[src/rtl/frequency_meter_pkg.sv]
// Shared types and elaboration-time helpers for the frequency meter.
package freq_meter_pkg;

    typedef enum logic [1:0] {
        IDLE = 2'd0,
        ARM  = 2'd1,
        GATE = 2'd2
    } meter_state_t;

    function automatic int ceil_log2(input int value);
        int     result;
        longint span;
        result = 0;
        span   = 1;
        while (span < longint'(value)) begin
            span   = span * 2;
            result = result + 1;
        end
        return result;
    endfunction

    function automatic int gate_cycles(input int reference_clock, input int gate_divisor);
        return reference_clock / gate_divisor;
    endfunction

endpackage

[src/rtl/frequency_meter_if.sv]
// Measurement-side signals of the frequency meter, grouped for port hookup.
interface frequency_meter_if
    import freq_meter_pkg::*;
#(
    parameter int FREQ_BITS = ceil_log2(50_000_000 / 2) + 1
);
    logic                 enable;
    logic                 signal_in;
    logic [FREQ_BITS-1:0] frequency_hz;
    logic                 measure_valid;
    logic                 busy;
    logic                 no_signal;
    logic                 in_tolerance;

    modport master (
        output enable, signal_in,
        input  frequency_hz, measure_valid, busy, no_signal, in_tolerance
    );

    modport slave (
        input  enable, signal_in,
        output frequency_hz, measure_valid, busy, no_signal, in_tolerance
    );
endinterface

[src/rtl/frequency_meter_signal_sync_edge.sv]
// Two-flop synchronizer plus history flop; flags a rising edge of an async input.
module signal_sync_edge (
    input  logic clk_FPGA,
    input  logic reset,
    input  logic async_in,
    output logic rise_pulse
);
    logic sync_meta;
    logic sync_stable;
    logic history;

    always_ff @(posedge clk_FPGA or negedge reset) begin
        if (!reset) begin
            sync_meta   <= 1'b0;
            sync_stable <= 1'b0;
            history     <= 1'b0;
        end else begin
            sync_meta   <= async_in;
            sync_stable <= sync_meta;
            history     <= sync_stable;
        end
    end

    assign rise_pulse = sync_stable & ~history;
endmodule

[src/rtl/frequency_meter.sv]
// Gated edge counter measuring signal_in in Hz against clk_FPGA.
// Optional tolerance flag enabled by defining FREQ_METER_TOLERANCE_EN.
module frequency_meter
    import freq_meter_pkg::*;
#(
    parameter int REFERENCE_CLOCK  = 50_000_000,
    parameter int GATE_DIVISOR     = 10,
    parameter int TARGET_FREQUENCY = 5_000_000,
    parameter int TOLERANCE_HZ     = 1000,
    parameter int FREQ_BITS        = ceil_log2(REFERENCE_CLOCK / 2) + 1
)(
    input logic              clk_FPGA,
    input logic              reset,
    frequency_meter_if.slave meas
);
    localparam int GATE_CYCLES = gate_cycles(REFERENCE_CLOCK, GATE_DIVISOR);
    localparam int GATE_BITS   = (ceil_log2(GATE_CYCLES) < 1) ? 1 : ceil_log2(GATE_CYCLES);
    localparam int EDGE_BITS   = ceil_log2(GATE_CYCLES / 2) + 1;

    if (GATE_DIVISOR < 1 || TARGET_FREQUENCY < 0 || TOLERANCE_HZ < 0) begin : g_bad_params
        $error("frequency_meter: invalid parameter set");
    end

    meter_state_t         state;
    meter_state_t         state_next;
    logic                 arm_cnt;
    logic [GATE_BITS-1:0] gate_cnt;
    logic [EDGE_BITS-1:0] edge_cnt;
    logic [EDGE_BITS-1:0] edge_sum;
    logic [FREQ_BITS-1:0] freq_next;
    logic [FREQ_BITS-1:0] freq_q;
    logic                 valid_q;
    logic                 no_signal_q;
    logic                 rise;
    logic                 terminal;
    logic                 reload;

    signal_sync_edge u_sync (
        .clk_FPGA   (clk_FPGA),
        .reset      (reset),
        .async_in   (meas.signal_in),
        .rise_pulse (rise)
    );

    always_ff @(posedge clk_FPGA or negedge reset) begin
        if (!reset) state <= IDLE;
        else        state <= state_next;
    end

    // Terminal cycle both closes the window and, while enabled, opens the next one.
    always_comb begin
        state_next = state;
        terminal   = 1'b0;
        reload     = 1'b0;
        edge_sum   = (edge_cnt == '1) ? edge_cnt : edge_cnt + EDGE_BITS'(rise);
        freq_next  = FREQ_BITS'(longint'(edge_sum) * longint'(GATE_DIVISOR));
        case (state)
            IDLE: if (meas.enable) state_next = ARM;
            ARM: begin
                if (!meas.enable) state_next = IDLE;
                else if (arm_cnt) begin
                    state_next = GATE;
                    reload     = 1'b1;
                end
            end
            GATE: begin
                if (gate_cnt == '0) begin
                    terminal   = 1'b1;
                    reload     = meas.enable;
                    state_next = meas.enable ? GATE : IDLE;
                end else if (!meas.enable) begin
                    state_next = IDLE;
                end
            end
            default: state_next = IDLE;
        endcase
    end

    always_ff @(posedge clk_FPGA or negedge reset) begin
        if (!reset) begin
            arm_cnt     <= 1'b0;
            gate_cnt    <= '0;
            edge_cnt    <= '0;
            freq_q      <= '0;
            valid_q     <= 1'b0;
            no_signal_q <= 1'b0;
        end else begin
            arm_cnt <= (state == ARM) && (state_next == ARM);
            valid_q <= terminal;
            if (reload) begin
                gate_cnt <= GATE_BITS'(GATE_CYCLES - 1);
                edge_cnt <= '0;
            end else if (state == GATE && !terminal) begin
                gate_cnt <= gate_cnt - 1'b1;
                edge_cnt <= edge_sum;
            end
            if (terminal) begin
                freq_q      <= freq_next;
                no_signal_q <= (edge_sum == '0);
            end
        end
    end

`ifdef FREQ_METER_TOLERANCE_EN
    localparam logic [63:0] TARGET_W = 64'(TARGET_FREQUENCY);
    localparam logic [63:0] TOL_W    = 64'(TOLERANCE_HZ);
    localparam logic [63:0] TOL_LOW  = (TARGET_W > TOL_W) ? TARGET_W - TOL_W : 64'd0;
    localparam logic [63:0] TOL_HIGH = TARGET_W + TOL_W;

    logic in_tol_q;

    always_ff @(posedge clk_FPGA or negedge reset) begin
        if (!reset)        in_tol_q <= 1'b0;
        else if (terminal) in_tol_q <= (64'(freq_next) >= TOL_LOW) && (64'(freq_next) <= TOL_HIGH);
    end

    assign meas.in_tolerance = in_tol_q;
`else
    assign meas.in_tolerance = 1'b0;
`endif

    assign meas.frequency_hz  = freq_q;
    assign meas.measure_valid = valid_q;
    assign meas.busy          = (state != IDLE);
    assign meas.no_signal     = no_signal_q;
endmodule

[src/flat_wrapper.sv]
// flat-port wrapper written by rule: the top's interface ports become plain ports
module frequency_meter_flat import freq_meter_pkg::*;
#(
    parameter int REFERENCE_CLOCK  = 50_000_000,
    parameter int GATE_DIVISOR     = 10,
    parameter int TARGET_FREQUENCY = 5_000_000,
    parameter int TOLERANCE_HZ     = 1000,
    parameter int FREQ_BITS        = ceil_log2(REFERENCE_CLOCK / 2) + 1
)
  (clk_FPGA, reset, meas_enable, meas_signal_in, meas_frequency_hz, meas_measure_valid, meas_busy, meas_no_signal, meas_in_tolerance);
  frequency_meter_if #(.FREQ_BITS(FREQ_BITS)) meas_i ();
  input logic clk_FPGA;
  input logic reset;
  input wire logic [$bits(meas_i.enable)-1:0] meas_enable;
  input wire logic [$bits(meas_i.signal_in)-1:0] meas_signal_in;
  output wire logic [$bits(meas_i.frequency_hz)-1:0] meas_frequency_hz;
  output wire logic [$bits(meas_i.measure_valid)-1:0] meas_measure_valid;
  output wire logic [$bits(meas_i.busy)-1:0] meas_busy;
  output wire logic [$bits(meas_i.no_signal)-1:0] meas_no_signal;
  output wire logic [$bits(meas_i.in_tolerance)-1:0] meas_in_tolerance;
  assign meas_i.enable = meas_enable;
  assign meas_i.signal_in = meas_signal_in;
  assign meas_frequency_hz = meas_i.frequency_hz;
  assign meas_measure_valid = meas_i.measure_valid;
  assign meas_busy = meas_i.busy;
  assign meas_no_signal = meas_i.no_signal;
  assign meas_in_tolerance = meas_i.in_tolerance;
  frequency_meter #(.REFERENCE_CLOCK(REFERENCE_CLOCK), .GATE_DIVISOR(GATE_DIVISOR), .TARGET_FREQUENCY(TARGET_FREQUENCY), .TOLERANCE_HZ(TOLERANCE_HZ), .FREQ_BITS(FREQ_BITS)) u_core (.clk_FPGA(clk_FPGA), .reset(reset), .meas(meas_i));
endmodule
[config.mk]
export PLATFORM = ihp-sg13g2
export DESIGN_NAME = frequency_meter_flat
export DESIGN_NICKNAME = d
export VERILOG_FILES = /design/src/rtl/frequency_meter_pkg.sv /design/src/rtl/frequency_meter_if.sv /design/src/rtl/frequency_meter_signal_sync_edge.sv /design/src/rtl/frequency_meter.sv /design/src/flat_wrapper.sv
export SDC_FILE = /design/constraint.sdc
export NUM_CORES = 1
export LEC_CHECK = 0
export ABC_CLOCK_PERIOD_IN_PS = 5900
export BUFFER_PORTS_ARGS = -buffer_cell sg13g2_buf_1
export CAP_MARGIN = 0
export CORE_ASPECT_RATIO = 2
export CORE_UTILIZATION = 65
export CTS_CLUSTER_DIAMETER = 150
export DETAILED_ROUTE_END_ITERATION = 8
export MAX_ROUTING_LAYER = Metal4
export PLACE_DENSITY = 0.85
export SETUP_SLACK_MARGIN = 0.1
export SLEW_MARGIN = 0
export SYNTH_ARGS = -nofsm -noshare
export SYNTH_HDL_FRONTEND = slang
export SYNTH_SLANG_ARGS = --single-unit
[constraint.sdc]
create_clock -name clk_FPGA -period 5.9 [get_ports clk_FPGA]
set_clock_uncertainty 0.05 [all_clocks]
set_input_delay 0.295 -clock clk_FPGA [delete_from_list [all_inputs] [get_ports clk_FPGA]]
set_output_delay 0.295 -clock clk_FPGA [all_outputs]
set_load 0.01 [all_outputs]
After elaboration in Yosys (flattened, before gate mapping)
Cells that the tools add are included.
Storage, ports and cells
  flip-flop bits (word level): 79
  logic and storage cells: 45
Operators by class
  $add $sub $neg: 2
  multiply operators: 1
  equal/unequal tests: 4
  mux-type cells: 18
  bitwise gates (word level): 2
  reductions and logical operators: 8
Operator list (number)
  $mux W23: 5
  $logic_not A23 Y1: 2
  $mul A23 B3 Y25 const B: 1
  $add A23 B1 Y23: 1
  $eq A23 B23 Y1 const B: 1
  $sub A23 B1 Y23 const B: 1
  $mux W2: 6
  $pmux W2 S3: 1
  $mux W1: 5
  $eq A2 B1 Y1 const B: 2
  $reduce_bool A2 Y1: 2
  $eq A2 B2 Y1 const B: 1
  $logic_and A1 B1 Y1: 2
  $logic_not A2 Y1: 1
  $pmux W1 S2: 1
  $and A1 B1 Y1: 1
  $logic_not A1 Y1: 1
  $not A1 Y1: 1

Logic depth before layout (Yosys ltp)
Gate-level depths: netlist (run 1).
  word-level depth: 7
  mapped depth: 17
  depth with buffers taken out: 12

Modules after synthesis
From an unflattened synthesis (run 1), not the netlist that was laid out.
Second synthesis, totals
  cells, all modules: 893
  area total of the unflattened synthesis: 11845.7 um2
By module, submodules not included
  frequency_meter: instances 1, cells each 889, area each 11686.0 um2
  signal_sync_edge: instances 1, cells each 4, area each 159.7 um2

Worst setup path before layout (run 1)
No wires, ideal clock.
  path kind: reg2reg
  start: reg u_core.edge_cnt[4]
  end: reg u_core.freq_q[21], in the netlist u_core.meas.frequency_hz[21]
  library setup time: 123 ps
  data arrival time: 1978 ps
  data required time: 5727 ps
  slack: 3749 ps
  stages on the path, launching flop included: 15
  path buffers: 2
  cell sequence: dfrbpq_1 buf_8 nand4_1 buf_4 nor3_2 mux2_1 a221oi_1 nand2_1 a221oi_1 o21ai_1 a22oi_1 o21ai_1 a221oi_1 xnor2_1 o21ai_1
On the way
  cells in the longest elaborated chain, start to end: 3
RTL lines
  start: declaration: RTL line frequency_meter.sv:28  | logic [EDGE_BITS-1:0] edge_cnt;
  start signal: assignment: RTL line frequency_meter.sv:95  | edge_cnt <= edge_sum;
  $add A23 B1 Y23 or $eq A23 B23 Y1 (tied branches): RTL line frequency_meter.sv:55  | edge_sum = (edge_cnt == '1) ? edge_cnt : edge_cnt + EDGE_BITS'(rise);
  $mux W23 (*): RTL line frequency_meter.sv:55
  $mul A23 B3 Y25 (*): RTL line frequency_meter.sv:56  | freq_next = FREQ_BITS'(longint'(edge_sum) * longint'(GATE_DIVISOR));
  end signal: assignment: RTL line frequency_meter.sv:98  | freq_q <= freq_next;
  end: declaration: RTL line frequency_meter.sv:31  | logic [FREQ_BITS-1:0] freq_q;
Mark *: on every way between the ends. The rest lies on a longest branch, timed or not.
A chain may end at the register's enable or synchronous reset.

Final worst setup path (run 1)
  start: reg u_core.edge_cnt[6]
  end: reg u_core.freq_q[22], in the netlist u_core.meas.frequency_hz[22]
Same word-level chain as after synthesis.

==> run_results.csv, run 1 <==
group,metric,value,unit
finish,fin_area,13800,um2
yosys,synth.distinct_cells,37,
global_routing,metal2_usage,38.1,%
sta,rsz0062_at_grt,"no",
global_routing,busiest_layer,"Metal2",
finish,antenna_cells,0,
detailed_routing,wire_per_inst,28.7,um
die,core,19700,um2
die,die_area,32200,um2
die,die_h,237,um
sta,finalCriticalPeriod,3.19,ns
detailed_routing,detail_route.iter0.violations,951,
power,peakVddDrop,2.11,mV
sta,report.final.slew_viol_count,0,
clock_network,cts_resized,0,
power,p_sw,504,uW
power,p_sw_share,27.3,%
die,num_rows,52,
place,dp_hpwl,24500,um
worst_setup_path,required,6.00,ns
clock_network,cts_buffers,17,
die,start_util,67.1,%
die,io_pins,34,
clock_network,cts-root-buf,"buf_8",
worst_setup_path,critPathLaunchType,"flop",
worst_hold_path,hold_class,"input port to flop",
sta,tightestPinTransition,0.514,ns
finish,final_cell_mix,"o21ai_1, buf_1, nand2_1",
place,portBuffers,31,
place,place_ws,2.81,ns
power,total_power,1.85,mW
clock_network,cts_max_path_buffers,2,
worst_setup_path,cpPeakStageDelay,0.43,ns
sta,min_period_over_period,54.1,%
worst_setup_path,path_cells,"nand3_1, or2_1, nor4_2, buf_1, buf_1, nor4_1, a221oi_1, o21ai_1, a221oi_1, o21ai_1, a21oi_2, nor2_1, xnor2_1, o21ai_1",
worst_setup_path,cpMostUsedCell,"o21ai_1",
yosys,synth_ff_type,"dfrbpq_1",
sta,fanout_violations,1,
die,die_width,136,um
sta,hold_viol,0,
yosys,mappedNetlistArea,13200,um2
global_routing,grt_pass1_wl,47400,um
global_routing,grt_max_degree,17,
yosys,syn-mean-instance-area,13.0,um2
place,place_congestion,0.758,
flow_run,maxCapViolCount,0,
yosys,yosysSeqAreaShare,29.3,%
worst_setup_path,critical_path.max_fanout,8,
finish,area.sequential,3870,um2
yosys,ys_ff_latch,79,
sta,slew_headroom,79.5,%
power,seqPwrFrac,44.0,%
place,dpl-instance-area,13100,um2
detailed_routing,wl,30600,um
worst_setup_path,crit_slowest_cell,"nand3_1",
power,power_frac_clock,31.2,%
sta,setup_viol,0,
yosys,synth_warnings,1,
clock_network,cts_max_level,4,
detailed_routing,final_antenna_net_count,0,
sta,finalWorstSetupSlack,2.71,ns
detailed_routing,drc,0,
finish,layout.nets,1072,
worst_setup_path,cp.arrival,3.29,ns
global_routing,antenna_found_initial,0,
worst_setup_path,critPathKind,"flop to flop",
clock_network,path_clk_slew,0.03,ns
detailed_routing,first_pass_iters,6,
global_routing,grt_pass1_vias,6968,
detailed_routing,num_vias,8095,
clock_network,cts.sinks,79,
clock_network,cts_tree,"done",
finish,area_delta_synth_final,4.62,%
finish,n_fill_cell,1039,
status,violations,"fanout limit",
status,status,"finished with violations",
die,tap_cells,0,
sta,fin_tns_setup,0,ns
power,leakagePower,428,nW
global_routing,grtUsagemetal3,13.3,%
sta,fmax,0.314,GHz
power,p_comb_share,24.8,%
global_routing,overflow,0,
detailed_routing,vias_per_cell,7.59,
finish,final_core_util,70.2,%
power,pwr_density_cell,134,nW/um2
worst_setup_path,endpoint_kind,"flop",
global_routing,use_metal4,4.15,%
power,intPower,1.34,mW
global_routing,groute.usage.overall,18.1,%
clock_network,clock_latency,0.30,ns
yosys,synthCells,1018,
finish,layout-drive-gt1-share,3.84,%
finish,multi_input_comb_area,7980,um2
-- cells in the mapped netlist, types with 14 or more instances --
cell type | n | area share [%]
o21ai_1 | 136 | 9.3
a22oi_1 | 22 | 1.8
nor2b_1 | 27 | 1.9
nor3_1 | 39 | 2.7
nand2b_1 | 21 | 1.4
dfrbpq_1 | 79 | 29
nor2_1 | 83 | 4.6
a21oi_1 | 77 | 5.3
inv_1 | 38 | 1.6
nand2_1 | 89 | 4.9
or2_1 | 16 | 1.1
nand3_1 | 40 | 2.7
mux2_1 | 14 | 1.9
a21o_1 | 31 | 3.0
and2_1 | 20 | 1.4
nor4_1 | 17 | 1.4
buf_2 | 32 | 2.2
buf_4 | 17 | 1.9
xnor2_1 | 46 | 5.0
nand4_1 | 21 | 1.7
a221oi_1 | 25 | 2.7
xor2_1 | 14 | 1.5
buf_1 | 46 | 2.5
-- layer usage --
layer	share of wire [%]	wire, um
Metal2	50	15300
Metal3	31	9340
Metal4	19	5950
Metal5	0	0
-- flip-flops by register name (all words and copies together), names as in the netlist --
name	cells
u_core.u_sync.sync_meta	1
u_core.state	2
u_core.edge_cnt	23
u_core.u_sync.sync_stable	1
u_core.meas.no_signal	1
u_core.u_sync.history	1
u_core.meas.measure_valid	1
u_core.meas.frequency_hz	25
u_core.arm_cnt	1
u_core.gate_cnt	23
-- area by class of cell --
class / count / area share, %
Sequential cell: 79 / 28.0
Multi-Input combinational cell: 792 / 57.7
Inverter: 39 / 1.55
Timing Repair Buffer: 137 / 7.25
Tie cell: 2 / 0.105
Clock buffer: 17 / 5.42
Clock inverter: 1 / 0.0393
-- critical path: cells and delay by family (launching register included) --
kind / cells / cell delay (ns)
AOI/OAI and AO/OA: 6 / 0.94
xor gates and xnor gates: 1 / 0.11
and+or+nand+nor: 5 / 1.18
buffers and inverters: 2 / 0.48
DFF: 1 / 0.27
-- power groups by stage --
| stage | Combinational (mW) | Clock [mW] | Sequential [mW] |
|---|---|---|---|
| after floorplan | 0.377 | 0 | 0.798 |
| after global placement | 0.436 | 0 | 0.816 |
| after detailed placement | 0.440 | 0 | 0.817 |
| after CTS | 0.446 | 0.585 | 0.812 |
| after global routing | 0.495 | 0.602 | 0.818 |
| final | 0.457 | 0.577 | 0.813 |
-- final timing paths --
check	to	start	cells after the start	slack (ns)
max	u_core.meas.frequency_hz[22]	u_core.edge_cnt[6]	14	2.71
min	u_core.state[0]	meas_enable	3	0.14
max reg2reg	u_core.meas.frequency_hz[22]	u_core.edge_cnt[6]	14	2.71
min reg2reg	u_core.u_sync.sync_stable	u_core.u_sync.sync_meta	0	0.14
max in group asynchronous	u_core.edge_cnt[3]	reset	4	4.84
min in group asynchronous	u_core.meas.frequency_hz[18]	reset	1	0.24
-- per-stage QoR --
stage	hold WS, ns	std cells
after floorplan	0.134	1019
after global placement	0.136	1048
after detailed placement	0.139	1048
after CTS	0.00469	1066
after global routing	0.118	1067
final	0.137	1067
-- cells by family after synthesis --
group,synth area share [%]
flip-flops,29.3
multiplexers,1.92
AND/OR/NAND/NOR,29.3
other,0.0549
AO/OA/AOI/OAI,22.6
XOR/XNOR,6.59
buffers and inverters,10.3
-- repair_timing --
action,CTS,global route
hold buffers,0,1
setup buffers,0,0
hold endpoints to repair,0,1
(Power assumes the default switching activity.)
==> inputs of run 2 (changes only) <==
Settings changed: ABC_CLOCK_PERIOD_IN_PS 5900 to 2750, CORE_UTILIZATION 65 to 58, PLACE_DENSITY 0.85 to 0.8.
Clock period 5.9 ns to 2.75 ns, I/O delays scaled along.
==> run 2 against run 1 <==
Against the previous run:
- the flow still finishes with violations (fanout limit)
- hold slack worse by 0.044 ns
- sequential share of layout area shrank 0.76 points
- utilization decreased by 6.8 points
- total power up 120%
- critical path depth down 1
- combinational power up 120%
- clock-buffer cell count unchanged
- wire length is 7.5% higher
- critical endpoint is now u_core.meas.frequency_hz[21]
- largest cell class unchanged
- highest routed layer unchanged
==> run_results.csv, run 2 (synthesis results as in run 1) <==
group,metric,value,unit
clock_network,cts_max_path_buffers,2,
detailed_routing,vias_per_cell,7.47,
finish,final_core_util,63.3,%
detailed_routing,wire_per_inst,29.6,um
sta,tightestPinTransition,0.366,ns
finish,layoutNonFillerInstCount,1111,
die,num_rows,56,
sta,hold_viol,0,
sta,fin_tns_setup,0,ns
die,core,22500,um2
power,p_sw_share,28.1,%
sta,min_period_over_period,92.9,%
detailed_routing,drc,0,
power,peakVddDrop,4.17,mV
sta,setup_viol,0,
global_routing,grt_pass1_wl,49900,um
clock_network,cts_buffers,17,
sta,rsz0062_at_grt,"yes",
status,status,"finished with violations",
power,total_power,4.03,mW
worst_setup_path,crit_slowest_cell,"nor4_1",
worst_setup_path,critPathKind,"flop to flop",
finish,area_delta_synth_final,7.56,%
die,die_area,35200,um2
sta,finalCriticalPeriod,2.55,ns
worst_setup_path,path_cells,"buf_1, nand4_1, nor4_1, nand2b_2, nor2b_1, a21oi_1, inv_1, a21oi_1, xor2_1, nor4_1, a221oi_1, xnor2_1, o21ai_1",
global_routing,antenna_found_initial,0,
place,portBuffers,31,
finish,antenna_cells,0,
worst_setup_path,critical_path.max_fanout,8,
worst_setup_path,path_buf_inv,2,
die,die_h,249,um
worst_setup_path,path_delay_family,"simple AND/OR/NAND/NOR gates",
power,power_frac_clock,31.5,%
worst_setup_path,cpPeakStageDelay,0.30,ns
power,leakagePower,583,nW
detailed_routing,final_antenna_net_count,0,
detailed_routing,first_pass_iters,5,
clock_network,cts.sinks,79,
die,tap_cells,0,
flow_run,maxCapViolCount,0,
worst_setup_path,required,2.87,ns
place,place_congestion,0.803,
detailed_routing,num_vias,8302,
detailed_routing,detail_route.iter0.violations,1046,
global_routing,grt_pass1_vias,7149,
global_routing,groute.usage.overall,17.5,%
worst_setup_path,r2r_setup_slack,0.20,ns
sta,slew_headroom,85.4,%
clock_network,path_clk_slew,0.03,ns
power,p_sw,1.13,mW
sta,fanout_violations,1,
global_routing,overflow,0,
clock_network,cts_tree,"done",
power,pwr_density_cell,283,nW/um2
worst_setup_path,cp.arrival,2.67,ns
power,p_comb_share,25.0,%
place,dp.cells,1067,
place,dpl-instance-area,13200,um2
finish,largest_reg_flops,25,
finish,layout.nets,1116,
status,violations,"fanout limit",
power,seqPwrFrac,43.5,%
clock_network,clock_latency,0.30,ns
power,intPower,2.90,mW
global_routing,grt_max_degree,17,
finish,final_common_cell,"buf_1",
detailed_routing,wl,32900,um
finish,final_cell_mix,"buf_1, o21ai_1, nand2_1",
worst_hold_path,hold_class,"input port to async pin",
die,die_width,142,um
clock_network,cts_max_level,4,
worst_setup_path,endpoint_kind,"flop",
place,dp_hpwl,25800,um
die,start_util,58.9,%
sta,report.final.slew_viol_count,0,
die,io_pins,34,
finish,fin_area,14200,um2
sta,fmax,0.392,GHz
clock_network,cts-root-buf,"buf_8",
finish,layout-drive-gt1-share,5.31,%
worst_setup_path,critPathLaunchType,"flop",
run 2: changes by cell type in the layout (fill, tap and decap cells not counted), sizes merged:
cell	previous run	this run
buf	153	196
dlygate4sd3	1	2
run 2: per-stage QoR:
step / setup slack, ns / hold slack [ns]
6_report: 0.197 / 0.0934
3_5_place_dp: 0.154 / 0.137
4_1_cts: 0.160 / 0.0816
3_3_place_gp: 0.143 / 0.135
5_1_grt: 0.0359 / 0.0875
2_1_floorplan: 0.599 / 0.120
run 2: cell type report:
class	count	area, um2
Fill cell	1211	8230
Multi-Input combinational cell	792	8010
Sequential cell	79	3870
Timing Repair Buffer	181	1370
Clock buffer	17	749
Inverter	39	214
Tie cell	2	14.5
Clock inverter	1	5.44
run 2: timing repair:
item / 4_1_cts / 5_1_grt
hold buffers: 2 / 0
setup buffers: 0 / 24
setup endpoints to repair: 0 / 54
endpoints found under the hold margin: 3 / 0
gates resized for setup: 0 / 6
run 2: power by group through the flow:
stage / Clock (mW) / Sequential (mW) / Combinational (mW)
final: 1.27 / 1.75 / 1.01
after global placement: 0 / 1.76 / 0.943
after global routing: 1.33 / 1.76 / 1.10
after detailed placement: 0 / 1.76 / 0.956
after floorplan: 0 / 1.71 / 0.809
after CTS: 1.29 / 1.75 / 0.966
run 2: worst paths after layout:
path                                    startpoint                      endpoint  cells past startpoint
setup reg to reg                u_core.edge_cnt[1]  u_core.meas.frequency_hz[21]                     13
hold reg to reg            u_core.u_sync.sync_meta     u_core.u_sync.sync_stable                      0
setup / recovery                u_core.edge_cnt[1]  u_core.meas.frequency_hz[21]                     13
min in group clk_FPGA      u_core.u_sync.sync_meta     u_core.u_sync.sync_stable                      0
hold / removal                               reset  u_core.meas.frequency_hz[20]                      1
max in group asynchronous                    reset            u_core.edge_cnt[7]                      4
run 2: per-layer routing:
metal	wire [um]	global-route usage (%)	vias up
Metal5	0	-	-
Metal4	6820	5.41	0
Metal3	9720	12.5	766
Metal2	16400	36.0	3732
Metal1	-	-	3804
==> inputs of run 3 (changes only) <==
Settings changed: CORE_UTILIZATION 58 to 57, PLACE_DENSITY 0.8 to 0.79, SYNTH_HIERARCHICAL set to 1.
==> run 3 against run 2 <==
Against the previous run:
- the run still ends with fanout limit unresolved
- final cell count fell by 6.9%
- worst setup slack got worse by 0.16 ns
- critical endpoint is now u_core/meas.frequency_hz[22]
- clock-buffer cell count is the same
- total power fell by 6.5%
- die area shrank 7.2%
- highest routed layer unchanged
==> run_results.csv, run 3 <==
group,metric,value,unit
global_routing,antenna_found_initial,0,
detailed_routing,first_pass_iters,5,
worst_setup_path,required,2.88,ns
detailed_routing,vias_per_cell,7.15,
clock_network,cts_tree,"done",
place,place_congestion,0.654,
worst_setup_path,crit_slowest_cell,"or4_1",
die,io_pins,34,
detailed_routing,wire_per_inst,27.1,um
global_routing,overflow,0,
clock_network,cts-root-buf,"buf_8",
global_routing,metal2_usage,34.8,%
sta,setup_viol,0,
yosys,synth.distinct_cells,38,
sta,hold_slack,0.145,ns
sta,rsz0062_at_grt,"yes",
yosys,yosysSeqAreaShare,32.7,%
yosys,ys_ff_latch,79,
worst_setup_path,critical_path.max_fanout,6,
sta,fanout_violations,1,
sta,hold_viol,0,
global_routing,grtUsagemetal3,12.1,%
detailed_routing,num_vias,7393,
worst_setup_path,endpoint_kind,"flop",
die,tap_cells,0,
sta,finalCriticalPeriod,2.72,ns
die,start_util,58.4,%
place,dp_hpwl,21700,um
finish,largest_reg_flops,25,
sta,report.final.slew_viol_count,0,
place,dp.cells,980,
worst_setup_path,critPathKind,"flop to flop",
detailed_routing,drc,0,
status,status,"finished with violations",
sta,fmax,0.368,GHz
place,portBuffers,31,
finish,area_delta_synth_final,14.0,%
global_routing,grt_pass1_vias,6543,
power,pwr_density_cell,279,nW/um2
power,peakVddDrop,2.70,mV
yosys,yosysMostFrequentCell,"o21ai_1",
status,violations,"fanout limit",
yosys,synthCells,893,
global_routing,busiest_layer,"Metal2",
worst_setup_path,cpPeakStageDelay,0.28,ns
sta,min_period_over_period,98.8,%
clock_network,clock_latency,0.30,ns
detailed_routing,wl,28000,um
clock_network,cts_max_path_buffers,2,
global_routing,use_metal4,3.17,%
yosys,synth_ff_type,"dfrbpq_1",
yosys,synth_warnings,5,
worst_setup_path,path_delay_family,"compound AO/OA/AOI/OAI gates",
finish,antenna_cells,0,
sta,slew_headroom,83.6,%
power,leakagePower,488,nW
detailed_routing,detail_route.iter0.violations,622,
finish,layout.nets,1039,
yosys,mappedNetlistArea,11800,um2
detailed_routing,final_antenna_net_count,0,
worst_setup_path,path_buf_inv,3,
global_routing,groute.usage.overall,16.2,%
yosys,netlist_top_cells_area,"dfrbpq_1, o21ai_1, xnor2_1",
sta,tightestPinTransition,0.412,ns
global_routing,grt_pass1_wl,43500,um
die,num_rows,53,
die,die_h,239,um
worst_setup_path,cp.arrival,2.85,ns
finish,final_common_cell,"buf_1",
yosys,ys_top_cells_by_count,"o21ai_1, dfrbpq_1, nand2_1",
yosys,synth_top_area_cell,"dfrbpq_1",
finish,final_cell_mix,"buf_1, o21ai_1, dfrbpq_1",
finish,layout-drive-gt1-share,7.93,%
die,die_width,137,um
yosys,synth_top_area_share,32.7,%
finish,layoutNonFillerInstCount,1034,
worst_hold_path,hold_class,"input port to async pin",
clock_network,cts.sinks,79,
worst_setup_path,cpMostUsedCell,"a221oi_1",
clock_network,cts_buffers,17,
flow_run,maxCapViolCount,0,
global_routing,grt_max_degree,17,
power,total_power,3.77,mW
die,core,20300,um2
worst_setup_path,path_cells,"nor2b_2, buf_2, o21ai_1, a21o_1, a221oi_1, nand4_1, a221oi_1, a21oi_2, or4_1, a221oi_1, a21o_2, buf_1, buf_2, and2_1, xnor2_1, mux2_1",
worst_setup_path,critPathLaunchType,"flop",
die,die_area,32700,um2
clock_network,cts_max_level,4,
clock_network,path_clk_slew,0.03,ns
yosys,syn-mean-instance-area,13.3,um2
==> run 3: stage by stage <==
| step | util [%] | TNS (ns) | area [um2] | worst slack (ns) |
|---|---|---|---|---|
| 2_1_floorplan | - | 0 | 11900 | 0.323 |
| 3_3_place_gp | 60.7 | -0.00761 | 12300 | -0.00761 |
| 3_5_place_dp | 60.7 | -0.0245 | 12300 | -0.0242 |
| 4_1_cts | 65.0 | 0 | 13200 | 0.0873 |
| 5_1_grt | 66.5 | -0.880 | 13500 | -0.127 |
| 6_report | 66.5 | 0 | 13500 | 0.0324 |
==> run 3: final timing paths <==
kind / startpoint / end / slack [ns] / cells past startpoint
hold / removal: reset / u_core/meas.measure_valid / 0.15 / 1
setup / recovery: u_core/u_sync/sync_stable / u_core/meas.frequency_hz[22] / 0.03 / 16
max in group asynchronous: reset / u_core/meas.frequency_hz[8] / 1.74 / 4
setup reg to reg: u_core/u_sync/sync_stable / u_core/meas.frequency_hz[22] / 0.03 / 16
hold reg to reg: u_core/u_sync/sync_meta / u_core/u_sync/sync_stable / 0.15 / 0
min in group clk_FPGA: u_core/u_sync/sync_meta / u_core/u_sync/sync_stable / 0.15 / 0
==> run 3: where the power goes <==
part	internal, mW	switching (mW)	total, mW
Clock	0.871	0.392	1.26
Combinational	0.292	0.493	0.785
Sequential	1.65	0.0695	1.72
==> run 3: cell families (layout without fill, tap and decap cells) <==
kind of cell,count (synthesis),after routing,share of synthesized area (%)
mux,7,7,1.07
buf+inv,113,253,8.36
xor+xnor,61,61,7.47
flops,79,79,32.7
simple gates,371,371,28.2
compound gates,261,261,22.1
other cells,1,2,0.0613
==> run 3: final cells by class <==
type,count,area (um2)
Clock inverter,1,5.44
Clock buffer,17,749
Sequential cell,79,3870
Multi-Input combinational cell,700,7060
Fill cell,1096,6790
Inverter,33,183
Tie cell,2,14.5
Timing Repair Buffer,202,1610
==> run 3: what timing repair did <==
action	in CTS	in global routing
gates cloned	0	0
hold endpoints to repair	3	0
gates resized for setup	7	31
setup buffers	5	29
hold buffers	2	0
setup endpoints to repair	8	68
pin swaps	6	23
==> run 3: layer usage <==
metal / vias to the layer above / routed length [um]
Metal2: 3325 / 14500
Metal3: 581 / 8900
Metal1: 3487 / -
Metal5: - / 0
Metal4: 0 / 4620
